--- src/rtl/reduce_pkg.sv ---
// rtl/reduce_pkg.sv - shared types and elaboration-time helpers for the logical reduction pipeline
package reduce_pkg;

    typedef enum logic [1:0] {
        MODE_LNOT = 2'b00,
        MODE_ROR  = 2'b01,
        MODE_RAND = 2'b10,
        MODE_RXOR = 2'b11
    } reduce_mode_t;

    function automatic int clog2(input int value);
        int r = 0;
        int v = 1;
        while (v < value) begin
            v = v * 2;
            r++;
        end
        return r;
    endfunction

    function automatic int reduce_stages(input int width, input int lps);
        int s = (clog2(width) + lps - 1) / lps;
        return (s < 1) ? 1 : s;
    endfunction

    // Node count left after collapsing a level of pairs `levels` times.
    function automatic int nodes_after(input int nodes, input int levels);
        int n = nodes;
        for (int k = 0; k < levels; k++) begin
            n = (n + 1) / 2;
        end
        return n;
    endfunction

    function automatic int node_sum(input int nodes, input int levels);
        int total = 0;
        for (int k = 0; k < levels; k++) begin
            total += nodes_after(nodes, k);
        end
        return total;
    endfunction

    function automatic logic reduce_identity(input reduce_mode_t mode);
        return (mode == MODE_RAND);
    endfunction

    // LNOT reduces as OR; the inversion happens only at the last stage.
    function automatic logic reduce_combine(input reduce_mode_t mode, input logic a, input logic b);
        case (mode)
            MODE_RAND: return a & b;
            MODE_RXOR: return a ^ b;
            default:   return a | b;
        endcase
    endfunction

endpackage

--- src/rtl/reduce_tree_stage.sv ---
// rtl/reduce_tree_stage.sv - a few reduction tree levels for one channel plus their stage register
module reduce_tree_stage
    import reduce_pkg::*;
#(
    parameter int IN_NODES = 4,
    parameter int LEVELS   = 1,
    parameter bit FINAL    = 1'b0
) (
    input  logic                                    clk,
    input  logic                                    rst_n,
    input  logic                                    load,
    input  reduce_mode_t                            mode,
    input  logic [IN_NODES-1:0]                     din,
    output logic [nodes_after(IN_NODES, LEVELS)-1:0] dout_q
);

    localparam int OUT_NODES = nodes_after(IN_NODES, LEVELS);
    localparam int TOTAL     = node_sum(IN_NODES, LEVELS + 1);

    // All levels are packed back to back: level k starts at node_sum(IN_NODES, k).
    logic [TOTAL-1:0]     tree;
    logic [OUT_NODES-1:0] dout_d;

    assign tree[IN_NODES-1:0] = din;

    for (genvar k = 0; k < LEVELS; k++) begin : g_lvl
        localparam int N     = nodes_after(IN_NODES, k);
        localparam int OFF_I = node_sum(IN_NODES, k);
        localparam int OFF_O = OFF_I + N;
        for (genvar i = 0; i < (N + 1) / 2; i++) begin : g_node
            if (2 * i + 1 < N) begin : g_pair
                assign tree[OFF_O+i] = reduce_combine(mode, tree[OFF_I+2*i], tree[OFF_I+2*i+1]);
            end else begin : g_pad
                assign tree[OFF_O+i] = reduce_combine(mode, tree[OFF_I+2*i], reduce_identity(mode));
            end
        end
    end

    always_comb begin
        dout_d = dout_q;
        if (load) begin
            dout_d = tree[TOTAL-1 -: OUT_NODES];
            if (FINAL && mode == MODE_LNOT) begin
                dout_d = ~dout_d;
            end
        end
    end

    always_ff @(posedge clk or negedge rst_n) begin
        if (!rst_n) begin
            dout_q <= '0;
        end else begin
            dout_q <= dout_d;
        end
    end

endmodule

--- src/rtl/reduce_logic_pipe.sv ---
// rtl/reduce_logic_pipe.sv - pipelined multi-channel NOR/OR/AND/XOR reduction behind valid/ready
module reduce_logic_pipe
    import reduce_pkg::*;
#(
    parameter int WIDTH            = 4,
    parameter int CHANNELS         = 2,
    parameter int LEVELS_PER_STAGE = 1
) (
    input  logic                      clk,
    input  logic                      rst_n,
    input  logic                      in_valid,
    output logic                      in_ready,
    input  logic [1:0]                in_mode,
    input  logic [CHANNELS*WIDTH-1:0] in_data,
    output logic                      out_valid,
    input  logic                      out_ready,
    output logic [CHANNELS-1:0]       out_data,
    output logic [1:0]                out_mode
);

    localparam int TREE_LEVELS = clog2(WIDTH);
    localparam int STAGES      = reduce_stages(WIDTH, LEVELS_PER_STAGE);

    logic               en;
    logic [STAGES-1:0]  valid_q;
    logic [STAGES-1:0]  valid_d;
    logic [STAGES-1:0]  stage_vin;
    logic [STAGES-1:0]  load;
    reduce_mode_t       mode_q     [STAGES];
    reduce_mode_t       mode_d     [STAGES];
    reduce_mode_t       stage_mode [STAGES];

    // Single global enable: the whole pipeline advances or holds together.
    always_comb begin
        en            = !valid_q[STAGES-1] || out_ready;
        stage_vin[0]  = in_valid;
        stage_mode[0] = reduce_mode_t'(in_mode);
        for (int s = 1; s < STAGES; s++) begin
            stage_vin[s]  = valid_q[s-1];
            stage_mode[s] = mode_q[s-1];
        end
        valid_d = en ? stage_vin : valid_q;
        load    = stage_vin & {STAGES{en}};
        for (int s = 0; s < STAGES; s++) begin
            mode_d[s] = load[s] ? stage_mode[s] : mode_q[s];
        end
    end

    always_ff @(posedge clk or negedge rst_n) begin
        if (!rst_n) begin
            valid_q <= '0;
            for (int s = 0; s < STAGES; s++) begin
                mode_q[s] <= MODE_LNOT;
            end
        end else begin
            valid_q <= valid_d;
            for (int s = 0; s < STAGES; s++) begin
                mode_q[s] <= mode_d[s];
            end
        end
    end

    for (genvar c = 0; c < CHANNELS; c++) begin : g_ch
        for (genvar s = 0; s < STAGES; s++) begin : g_st
            localparam int FIRST = s * LEVELS_PER_STAGE;
            localparam int LVLS  = (TREE_LEVELS - FIRST < LEVELS_PER_STAGE) ? TREE_LEVELS - FIRST
                                                                             : LEVELS_PER_STAGE;
            localparam int IN_N  = nodes_after(WIDTH, FIRST);
            localparam int OUT_N = nodes_after(IN_N, LVLS);

            logic [IN_N-1:0]  din;
            logic [OUT_N-1:0] dq;

            if (s == 0) begin : g_head
                assign din = in_data[c*WIDTH +: WIDTH];
            end else begin : g_body
                assign din = g_ch[c].g_st[s-1].dq;
            end

            reduce_tree_stage #(
                .IN_NODES (IN_N),
                .LEVELS   (LVLS),
                .FINAL    (s == STAGES - 1)
            ) u_stage (
                .clk    (clk),
                .rst_n  (rst_n),
                .load   (load[s]),
                .mode   (stage_mode[s]),
                .din    (din),
                .dout_q (dq)
            );

            if (s == STAGES - 1) begin : g_tail
                assign out_data[c] = dq[0];
            end
        end
    end

    assign in_ready  = en;
    assign out_valid = valid_q[STAGES-1];
    assign out_mode  = mode_q[STAGES-1];

endmodule
--- config.mk ---
export PLATFORM = asap7
export DESIGN_NAME = reduce_logic_pipe
export DESIGN_NICKNAME = d
export VERILOG_FILES = /design/src/rtl/reduce_pkg.sv /design/src/rtl/reduce_tree_stage.sv /design/src/rtl/reduce_logic_pipe.sv
export SDC_FILE = /design/constraint.sdc
export NUM_CORES = 1
export LEC_CHECK = 0
export BUFFER_PORTS_ARGS = -buffer_cell BUFx3_ASAP7_75t_R
export CAP_MARGIN = 20
export CORE_UTILIZATION = 50
export CORNER = BC
export CTS_CLUSTER_SIZE = 40
export DETAILED_ROUTE_END_ITERATION = 12
export MAX_ROUTING_LAYER = M5
export PLACE_DENSITY_LB_ADDON = 0.25
export SYNTH_ARGS = -nofsm -noshare
export SYNTH_HDL_FRONTEND = slang
export SYNTH_HIERARCHICAL = 1
export SYNTH_MINIMUM_KEEP_SIZE = 0
export SYNTH_SLANG_ARGS = --single-unit
export TNS_END_PERCENT = 10
--- constraint.sdc ---
# times in ps, capacitances in fF
create_clock -name clk -period 440 [get_ports clk]
set_input_delay 44 -clock clk [delete_from_list [all_inputs] [get_ports clk]]
set_output_delay 44 -clock clk [all_outputs]
set_load 2 [all_outputs]
==> flow_metrics.env, run 1 <==
export IMPL_status="finished, final reports clean"
export IMPL_ctsHoldBuffers=0
export IMPL_route_m4_wl_um=6
export IMPL_dr_total_vias=813
export IMPL_final_cell_count_no_fill=151
export IMPL_reg2reg_depth=7
export IMPL_gp_congestion=0.518
export IMPL_clk_pin_slew_ps=17
export IMPL_numCtsBuffers=3
export IMPL_clk_latency_ps=30
export IMPL_start_util_pct=53.7
export IMPL_p_leak_nw=6.70
export IMPL_drv_cap=0
export IMPL_finalCriticalPeriod_ps=171
export IMPL_layout_drive_gt1_share_pct=35.9
export IMPL_route_m3_wl_um=81
export IMPL_switchingPower_uw=47.3
export IMPL_grt_pass1_wl_um=295
export IMPL_area_growth_pct=23.4
export IMPL_power_density_nw_per_um2=9790
export IMPL_grt_max_degree=14
export IMPL_portBuffers=19
export IMPL_place_inst=147
export IMPL_reg2reg_from="valid_q[1]"
export IMPL_critPathLaunchType="flip-flop"
export IMPL_ys_warn_count=36
export IMPL_routedWlPerCell_um=1.11
export IMPL_synth_distinct_cells=19
export IMPL_multi_input_area_um2=5.45
export IMPL_r2r_slack_ps=275
export IMPL_crit_start="valid_q[1]"
export IMPL_power_uw=143
export IMPL_dpl_hpwl_um=145
export IMPL_n_fill_cell=127
export IMPL_grt_overflow=0
export IMPL_crit_type="flip-flop to output port"
export IMPL_cts_buffer_depth=2
export IMPL_ant_nets=0
export IMPL_ys_seq_elements=12
export IMPL_diodes=0
export IMPL_maxSlewViolCount=0
export IMPL_r2r_end="g_ch[0].g_st[0].u_stage/dout_q[1]"
export IMPL_ir_worst_vdd_mv=3.34
export IMPL_clkPwrFrac_pct=23.3
export IMPL_route_detailed_drc=0
export IMPL_fmax_ghz=5.83
export IMPL_maxSlewHeadroom_pct=86.7
export IMPL_wl_m2_um=70
export IMPL_placementRows=17
export IMPL_wl_um=168
export IMPL_first_iter_violations=7
export IMPL_first_global_vias=771
export IMPL_cts_setup_buffers=0
export IMPL_die_area_um2=47.2
export IMPL_seq_power_share_pct=38.7
export IMPL_syn_cell_area_um2=11.9
export IMPL_crit_path_end_kind="output port"
export IMPL_combPwrFrac_pct=38.1
export IMPL_cts_resized=0
export IMPL_cts_tree="done"
export IMPL_firstDrtPassIters=2
export IMPL_hold_class="input pin to async pin"
export IMPL_worstPathArrival_ps=127
export IMPL_fin_crit_sh_pct=39.0
export IMPL_worst_pin_slew_ps=42.5
export IMPL_grt_usage_pct=6.09
export IMPL_skew_ps=1.87
export IMPL_synth_seq_area_share_pct=38.4
export IMPL_postSynthAreaPerCell_um2=0.127
export IMPL_seqCellArea_um2=4.55
export IMPL_root_buffer="BUFx2"
export IMPL_cp_required_ps=396
export IMPL_rsz0062_at_grt="no"
export IMPL_final_hold_viol_count=0
export IMPL_finalSetupViolCount=0
export IMPL_crit_fanout=6
export IMPL_fin_tns_setup_ps=0
export IMPL_core_um2=22.1
export IMPL_die_w_um=6.87
export IMPL_nets=132
export IMPL_numClockSinks=12
export IMPL_cts_htree_levels=1
export IMPL_p_sw_share_pct=33.0
export IMPL_viasPerCell=5.38
export IMPL_synth_cells=93
export IMPL_die_h_um=6.87
export IMPL_p_int_uw=95.8
export IMPL_io_pins=20
==> how the worst max path moves through the flow <==
stage                                              endpoint  cells past startpoint
after global placement    g_ch[0].g_st[0].u_stage/dout_q[1]                      8
after global routing                               in_ready                      3
after detailed placement  g_ch[1].g_st[0].u_stage/dout_q[1]                      8
after CTS                                          in_ready                      3
final                                              in_ready                      3
after floorplan           g_ch[0].g_st[0].u_stage/dout_q[0]                      6
==> worst max-delay path: stages (launching register included) <==
cell and delay (ps):
DFFASRHQNx1 50, NOR2x2 18, INVx4 12, BUFx3 16
==> synth_stat cells <==
cell type,instances,share of area (%)
AND3x1,8,5.9
AO21x2,2,1.7
AO221x2,2,2.7
AOI221x1,4,6.9
BUFx2,4,2.5
BUFx6f,2,2.5
DFFASRHQNx1,12,38
INVx1,22,8.1
INVx4,1,0.74
NAND2x1,1,0.74
NAND2x2,1,1.2
NOR2x1,9,6.6
NOR2x2,1,1.2
NOR3x1,2,2.7
OA211x2,8,7.9
OA21x2,2,1.7
OAI21x1,5,4.9
OR3x2,2,1.7
TIEHIx1,5,1.8
==> per-layer routing <==
| layer | vias to the layer above | GRT usage, % | part of all wire [%] |
|---|---|---|---|
| M3 | 29 | 8.84 | 48 |
| M4 | 11 | 0.686 | 3.6 |
| M1 | 335 | - | - |
| M7 | - | - | 0 |
| M6 | 0 | - | 0 |
| M2 | 438 | 10.2 | 42 |
| M5 | 0 | 3.33 | 6.0 |
==> power by group through the flow <==
stage / Sequential, mW / Clock (mW) / Combinational, mW
detailed placement: 0.0564 / 0 / 0.0549
global route: 0.0557 / 0.0345 / 0.0575
finish: 0.0554 / 0.0333 / 0.0544
CTS: 0.0554 / 0.0335 / 0.0549
floorplan: 0.0558 / 0 / 0.0435
global placement: 0.0563 / 0 / 0.0541
==> registers in the layout (all words and copies together), names as in the netlist <==
register / cells
g_ch.g_st.u_stage/dout_q: 6
mode_q: 2
out_mode: 2
valid_q: 2
==> through the flow <==
stage / setup WS, ps / hold WS [ps] / cell area (um2) / util, %
finish: 269 / 7.72 / 14.6 / 66.3
CTS: 269 / 8.05 / 14.6 / 66.3
global placement: 276 / 45.3 / 14.2 / 64.5
detailed placement: 273 / 45.4 / 14.2 / 64.5
global route: 264 / 7.98 / 14.6 / 66.3
floorplan: 287 / 27.1 / 12.2 / -
==> final cells by class <==
cell class | count | area share [%]
flip-flops and latches | 12 | 31.1
inverters | 23 | 7.18
tie cells | 12 | 3.59
well taps | 34 | 6.78
clock buffers | 4 | 2.69
repair buffers | 19 | 11.4
multi-input cells | 47 | 37.3
==> logic make-up after synthesis <==
logic type / synth area share (%)
buffers and inverters: 13.8
AND/OR/NAND/NOR: 20.2
AO/OA/AOI/OAI: 25.8
flip-flops: 38.4
other: 1.85
==> cell usage in the layout, fill, tap and decap left out <==
| master | n |
|---|---|
| INVx1 | 22 |
| BUFx3 | 19 |
| DFFASRHQNx1 | 12 |
| TIEHIx1 | 12 |
| NOR2x1 | 9 |
| AND3x1 | 8 |
| OA211x2 | 8 |
| OAI21x1 | 5 |
| AOI221x1 | 4 |
| BUFx2 | 3 |
| AO21x2 | 2 |
| OR3x2 | 2 |
| OA21x2 | 2 |
| NOR3x1 | 2 |
| AO221x2 | 2 |
| NOR2x2 | 1 |
| INVx4 | 1 |
| NAND2x2 | 1 |
| NAND2x1 | 1 |
| BUFx8 | 1 |
Power figures use the tool's default switching activity.
==> inputs of run 2 (changes only) <==
- ABC_AREA: not set -> 1
- clock period: 440 -> 170 ps (I/O delays scaled with it)
==> run 2 against run 1 <==
Compared with the run above:
- setup slack got worse by 260 ps
- area after synthesis is 14% higher
- flip-flop and latch count unchanged
- design area rose by 15%
- global-route usage rose by 1.9 points
- critical path type unchanged
- combinational power increased to 3.5 times the previous value
- critical path depth is the same
- synthesized cell count up 25%
- core utilization up 1.2 points
- first-iteration DRC count grew 71%
- largest cell class unchanged
- non-clock buffer count up 4
==> flow_metrics.env, run 2 <==
export IMPL_p_sw_share_pct=39.9
export IMPL_cts_buffer_depth=2
export IMPL_cts_setup_buffers=0
export IMPL_die_area_um2=51.9
export IMPL_fmax_ghz=6.12
export IMPL_core_um2=24.9
export IMPL_critPathMaxStageDelay_ps=58
export IMPL_synthArstFlopShare_pct=100
export IMPL_hold_path_depth=3
export IMPL_synth_cells=116
export IMPL_routedWlPerCell_um=1.19
export IMPL_clk_pin_slew_ps=17
export IMPL_combPwrFrac_pct=46.0
export IMPL_finalCriticalPeriod_ps=163
export IMPL_hold_class="input pin to flip-flop"
export IMPL_viasPerCell=5.00
export IMPL_cts_tree="done"
export IMPL_grt_max_degree=13
export IMPL_dpl_hpwl_um=187
export IMPL_grt_usage_pct=7.99
export IMPL_nets=160
export IMPL_yosysTopAreaCell="DFFASRHQNx1"
export IMPL_wl_m2_um=70
export IMPL_crit_chain="NOR2x1, INVx2, BUFx3"
export IMPL_clk_latency_ps=30
export IMPL_final_hold_viol_count=0
export IMPL_die_w_um=7.20
export IMPL_fin_crit_sh_pct=96.1
export IMPL_reg2reg_depth=5
export IMPL_first_global_vias=968
export IMPL_n_fill_cell=147
export IMPL_ys_warn_count=36
export IMPL_firstDrtPassIters=2
export IMPL_area_growth_pct=24.2
export IMPL_gp_congestion=0.499
export IMPL_slowest_stage="DFFASRHQNx1"
export IMPL_ant_nets=0
export IMPL_placementRows=18
export IMPL_maxSlewHeadroom_pct=79.4
export IMPL_rsz0062_at_grt="no"
export IMPL_start_util_pct=54.3
export IMPL_drv_cap=0
export IMPL_fin_tns_setup_ps=0
export IMPL_crit_type="flip-flop to output port"
export IMPL_synth_area_top_cells="DFFASRHQNx1, OAI21x1, NAND2x1, NOR2x1, AOI21x1"
export IMPL_synth_seq_area_share_pct=33.6
export IMPL_ir_worst_vdd_mv=7.93
export IMPL_grt_overflow=0
export IMPL_maxSlewViolCount=0
export IMPL_skew_ps=1.70
export IMPL_worst_pin_slew_ps=66.0
export IMPL_io_pins=20
export IMPL_whs_ps=4.62
export IMPL_postSynthAreaPerCell_um2=0.117
export IMPL_cts_resized=0
export IMPL_synth_distinct_cells=17
export IMPL_switchingPower_uw=164
export IMPL_p_leak_nw=8.24
export IMPL_cp_depth=3
export IMPL_critPathLaunchType="flip-flop"
export IMPL_first_iter_violations=12
export IMPL_critPathTopFamily="flip-flops"
export IMPL_numCtsBuffers=3
export IMPL_crit_path_end_kind="output port"
export IMPL_power_density_nw_per_um2=24500
export IMPL_numClockSinks=12
export IMPL_layout_drive_gt1_share_pct=31.0
export IMPL_ys_seq_elements=12
export IMPL_crit_buf_inv=2
export IMPL_crit_fanout=3
export IMPL_cp_required_ps=153
export IMPL_seq_power_share_pct=32.9
export IMPL_diodes=0
export IMPL_route_m3_wl_um=114
export IMPL_layout_common_cells="INVx1, BUFx3, NAND2x1"
export IMPL_synthTopCellsByCount="INVx1, NAND2x1, OAI21x1"
export IMPL_route_m4_wl_um=17
export IMPL_portBuffers=19
export IMPL_wl_um=216
export IMPL_finalSetupViolCount=0
export IMPL_die_h_um=7.20
export IMPL_ys_flop_type="DFFASRHQNx1"
export IMPL_dr_total_vias=905
export IMPL_largest_register_ffs=6
export IMPL_p_int_uw=247
export IMPL_cts_htree_levels=1
export IMPL_worstPathArrival_ps=146
export IMPL_synth_top_area_share_pct=33.6
export IMPL_root_buffer="BUFx2"
export IMPL_route_detailed_drc=0
export IMPL_power_uw=412
export IMPL_syn_cell_area_um2=13.5
export IMPL_grt_pass1_wl_um=396
export IMPL_largest_register="g_ch.g_st.u_stage/dout_q"
export IMPL_clkPwrFrac_pct=21.1
export IMPL_synth_most_common_cell="INVx1"
export IMPL_status="finished, final reports clean"
-- run 2: layout make-up --
cell class                 instances  area [um2]  area share [%]
clock buffer                       4       0.394            2.34
inverter                          26        1.31            7.80
multi-input combinational         68        7.03            41.8
sequential                        12        4.55            27.0
tap                               36        1.05            6.24
tie                               12       0.525            3.12
timing repair buffer              23        1.97            11.7
-- run 2: cell families after synthesis --
family / after synthesis / synth area share [%]
AO/OA/AOI/OAI: 26 / 22.2
buffers and inverters: 31 / 12.9
AND/OR/NAND/NOR: 42 / 29.7
flip-flops: 12 / 33.6
other: 5 / 1.61
-- run 2: timing repair --
item	CTS	global route
endpoints found under the setup margin	0	0
hold buffers	3	0
hold endpoints to repair	13	0
-- run 2: power by group through the flow --
| stage | clock network (mW) | registers [mW] | logic [mW] |
|---|---|---|---|
| global placement | 0 | 0.138 | 0.185 |
| CTS | 0.0881 | 0.136 | 0.191 |
| finish | 0.0869 | 0.136 | 0.189 |
| detailed placement | 0 | 0.138 | 0.189 |
| global route | 0.0923 | 0.137 | 0.199 |
| floorplan | 0 | 0.137 | 0.155 |
-- run 2: worst paths after layout --
check / start / endpoint / slack [ps]
setup / recovery: valid_q[1] / in_ready / 7
hold / removal: in_mode[1] / mode_q[3] / 5
setup reg to reg: valid_q[1] / g_ch[0].g_st[0].u_stage/dout_q[1] / 19
hold reg to reg: out_mode[1] / out_mode[1] / 46
max in group asynchronous: rst_n / g_ch[0].g_st[1].u_stage/dout_q / 150
min in group asynchronous: rst_n / valid_q[1] / 9
-- run 2: worst register-to-register path: stages (launching register included) --
cell and delay (ps):
DFFASRHQNx1 58, INVx4 12, AOI21x1 26, INVx1 22, AOI21x1 11, AOI21x1 8
-- run 2: metrics by stage --
stage | util [%] | std cells | area, um2 | setup WS, ps
floorplan | - | 123 | 13.9 | 27.3
global placement | 65.0 | 174 | 16.2 | 25.7
detailed placement | 65.0 | 174 | 16.2 | 21.4
CTS | 67.5 | 181 | 16.8 | 7.09
global route | 67.5 | 181 | 16.8 | 2.31
finish | 67.5 | 181 | 16.8 | 6.61
-- run 2: per-layer routing --
layer,up-vias,part of all wire [%],global-route usage [%]
M7,-,0,-
M6,0,0,-
M5,0,6.0,3.85
M4,12,7.9,2.13
M3,40,53,13.4
M2,468,32,10.6
M1,385,-,-
==> inputs of run 3 (changes only) <==
- SETUP_SLACK_MARGIN: not set -> 15.0
- clock period: 170 -> 140 ps (I/O delays scaled with it)
==> run 3 against run 2 <==
Compared with the run above:
- the flow now finishes with violations (negative setup slack)
- first-iteration DRC count is 33% lower
- sequential power is 19% higher
- register-to-register slack got worse by 20 ps
- critical path type is now flip-flop to flip-flop
- largest cell class unchanged
- largest power group unchanged
- highest routed layer unchanged
==> flow_metrics.env, run 3 (synthesis results as in run 2) <==
export IMPL_status="finished with violations"
export IMPL_failed_checks="negative setup slack"
export IMPL_route_m3_wl_um=118
export IMPL_die_w_um=7.20
export IMPL_worst_pin_slew_ps=44.1
export IMPL_largest_register="g_ch.g_st.u_stage/dout_q"
export IMPL_grt_pass1_wl_um=388
export IMPL_critPathLaunchType="flip-flop"
export IMPL_crit_fanout=3
export IMPL_grt_overflow=0
export IMPL_numCtsBuffers=3
export IMPL_final_hold_viol_count=0
export IMPL_first_iter_violations=8
export IMPL_fin_crit_sh_pct=100
export IMPL_skew_ps=2.30
export IMPL_hp_start="in_mode[1]"
export IMPL_routedWlPerCell_um=1.14
export IMPL_hold_path_depth=3
export IMPL_critPathMaxStageDelay_ps=44
export IMPL_route_m4_wl_um=22
export IMPL_clk_pin_slew_ps=16
export IMPL_core_um2=24.9
export IMPL_cts_tree="done"
export IMPL_die_h_um=7.20
export IMPL_crit_path_end_kind="flip-flop"
export IMPL_largest_register_ffs=6
export IMPL_reg2reg_depth=7
export IMPL_diodes=0
export IMPL_route_detailed_drc=0
export IMPL_maxSlewHeadroom_pct=86.2
export IMPL_finalSetupViolCount=1
export IMPL_maxSlewViolCount=0
export IMPL_numClockSinks=12
export IMPL_drv_cap=0
export IMPL_critPathTopFamily="compound AO/OA/AOI/OAI gates"
export IMPL_ant_nets=0
export IMPL_finalCriticalPeriod_ps=140
export IMPL_wl_m2_um=66
export IMPL_ir_worst_vdd_mv=12.3
export IMPL_final_common_cell="BUFx3"
export IMPL_layout_common_cells="BUFx3, NAND2x1, INVx1, OAI21x1"
export IMPL_nets=169
export IMPL_cts_htree_levels=1
export IMPL_placementRows=18
export IMPL_power_density_nw_per_um2=27700
export IMPL_crit_chain="BUFx3, INVx4, AOI21x1, INVx2, AOI21x1, OAI21x1, OAI21x1"
export IMPL_layout_drive_gt1_share_pct=37.9
export IMPL_start_util_pct=54.3
export IMPL_fmax_ghz=7.12
export IMPL_crit_type="flip-flop to flip-flop"
export IMPL_final_util_pct=70.8
export IMPL_root_buffer="BUFx2"
export IMPL_portBuffers=19
export IMPL_grt_max_degree=13
export IMPL_clk_latency_ps=30
export IMPL_wl_um=215
export IMPL_hold_class="input pin to flip-flop"
export IMPL_first_global_vias=980
export IMPL_gp_congestion=0.499
export IMPL_viasPerCell=4.93
export IMPL_reg2reg_from="valid_q[1]"
export IMPL_io_pins=20
export IMPL_grt_usage_pct=7.63
export IMPL_dpl_hpwl_um=175
export IMPL_crit_buf_inv=3
export IMPL_fin_tns_setup_ps=-0.498
export IMPL_setup_ws_ps=-0.498
export IMPL_power_uw=489
export IMPL_cp_depth=7
export IMPL_rsz0062_at_grt="yes"
export IMPL_cts_buffer_depth=2
export IMPL_n_fill_cell=130
export IMPL_whs_ps=2.06
export IMPL_area_growth_pct=30.4
export IMPL_cp_required_ps=156
export IMPL_crit_start="valid_q[1]"
export IMPL_dr_total_vias=931
export IMPL_die_area_um2=51.9
export IMPL_slowest_stage="DFFASRHQNx1"
export IMPL_p_leak_nw=8.99
export IMPL_worstPathArrival_ps=156
export IMPL_firstDrtPassIters=2
[run 3: repair_timing]
item | in CTS | in global routing
endpoints found under the setup margin | 9 | 12
pin swaps | 1 | 5
setup buffers | 6 | 0
gates resized for setup | 1 | 3
endpoints found under the hold margin | 13 | 0
hold buffers | 3 | 0
[run 3: path summary, 6_finish.rpt]
kind / end / slack [ps]
setup / recovery: g_ch[0].g_st[1].u_stage/dout_q / -0.5
hold / removal: mode_q[3] / 2
setup reg to reg: g_ch[0].g_st[1].u_stage/dout_q / -0.5
hold reg to reg: out_mode[0] / 45
max in group asynchronous: g_ch[0].g_st[0].u_stage/dout_q[1] / 122
min in group asynchronous: out_mode[1] / 7
[run 3: layer usage]
metal | track usage (%) | vias to the layer above | part of all wire (%)
M7 | - | - | 0
M5 | 2.51 | 0 | 3.3
M1 | - | 402 | -
M3 | 12.9 | 44 | 55
M6 | - | 0 | 0
M2 | 11.1 | 476 | 31
M4 | 1.89 | 9 | 10
[run 3: worst reg2reg max path, delay by kind of cell (launching register included)]
kind / cells / stage delay [ps]
AO/OA/AOI/OAI: 4 / 49
buffers and inverters: 3 / 33
flip-flops: 1 / 44
[run 3: layout make-up]
class | count | area, um2 | area share, %
clock buffer | 3 | 0.219 | 1.24
inverter | 26 | 1.41 | 8.01
multi-input combinational | 68 | 7.09 | 40.1
sequential | 12 | 4.55 | 25.8
tap | 36 | 1.05 | 5.95
tie | 12 | 0.525 | 2.97
timing repair buffer | 32 | 2.81 | 15.9
[run 3: per-stage QoR]
step / area (um2) / setup WS, ps / instances
floorplan: 13.9 / 1.62 / 123
global placement: 16.5 / 7.61 / 177
detailed placement: 16.5 / 4.86 / 177
CTS: 17.6 / 0.830 / 189
global route: 17.7 / -3.86 / 189
finish: 17.7 / -0.498 / 189
[run 3: where the power goes]
part           switching, mW  internal (mW)
logic                  0.152          0.105
clock network         0.0406         0.0290
registers            0.00981          0.153
total                  0.203          0.286
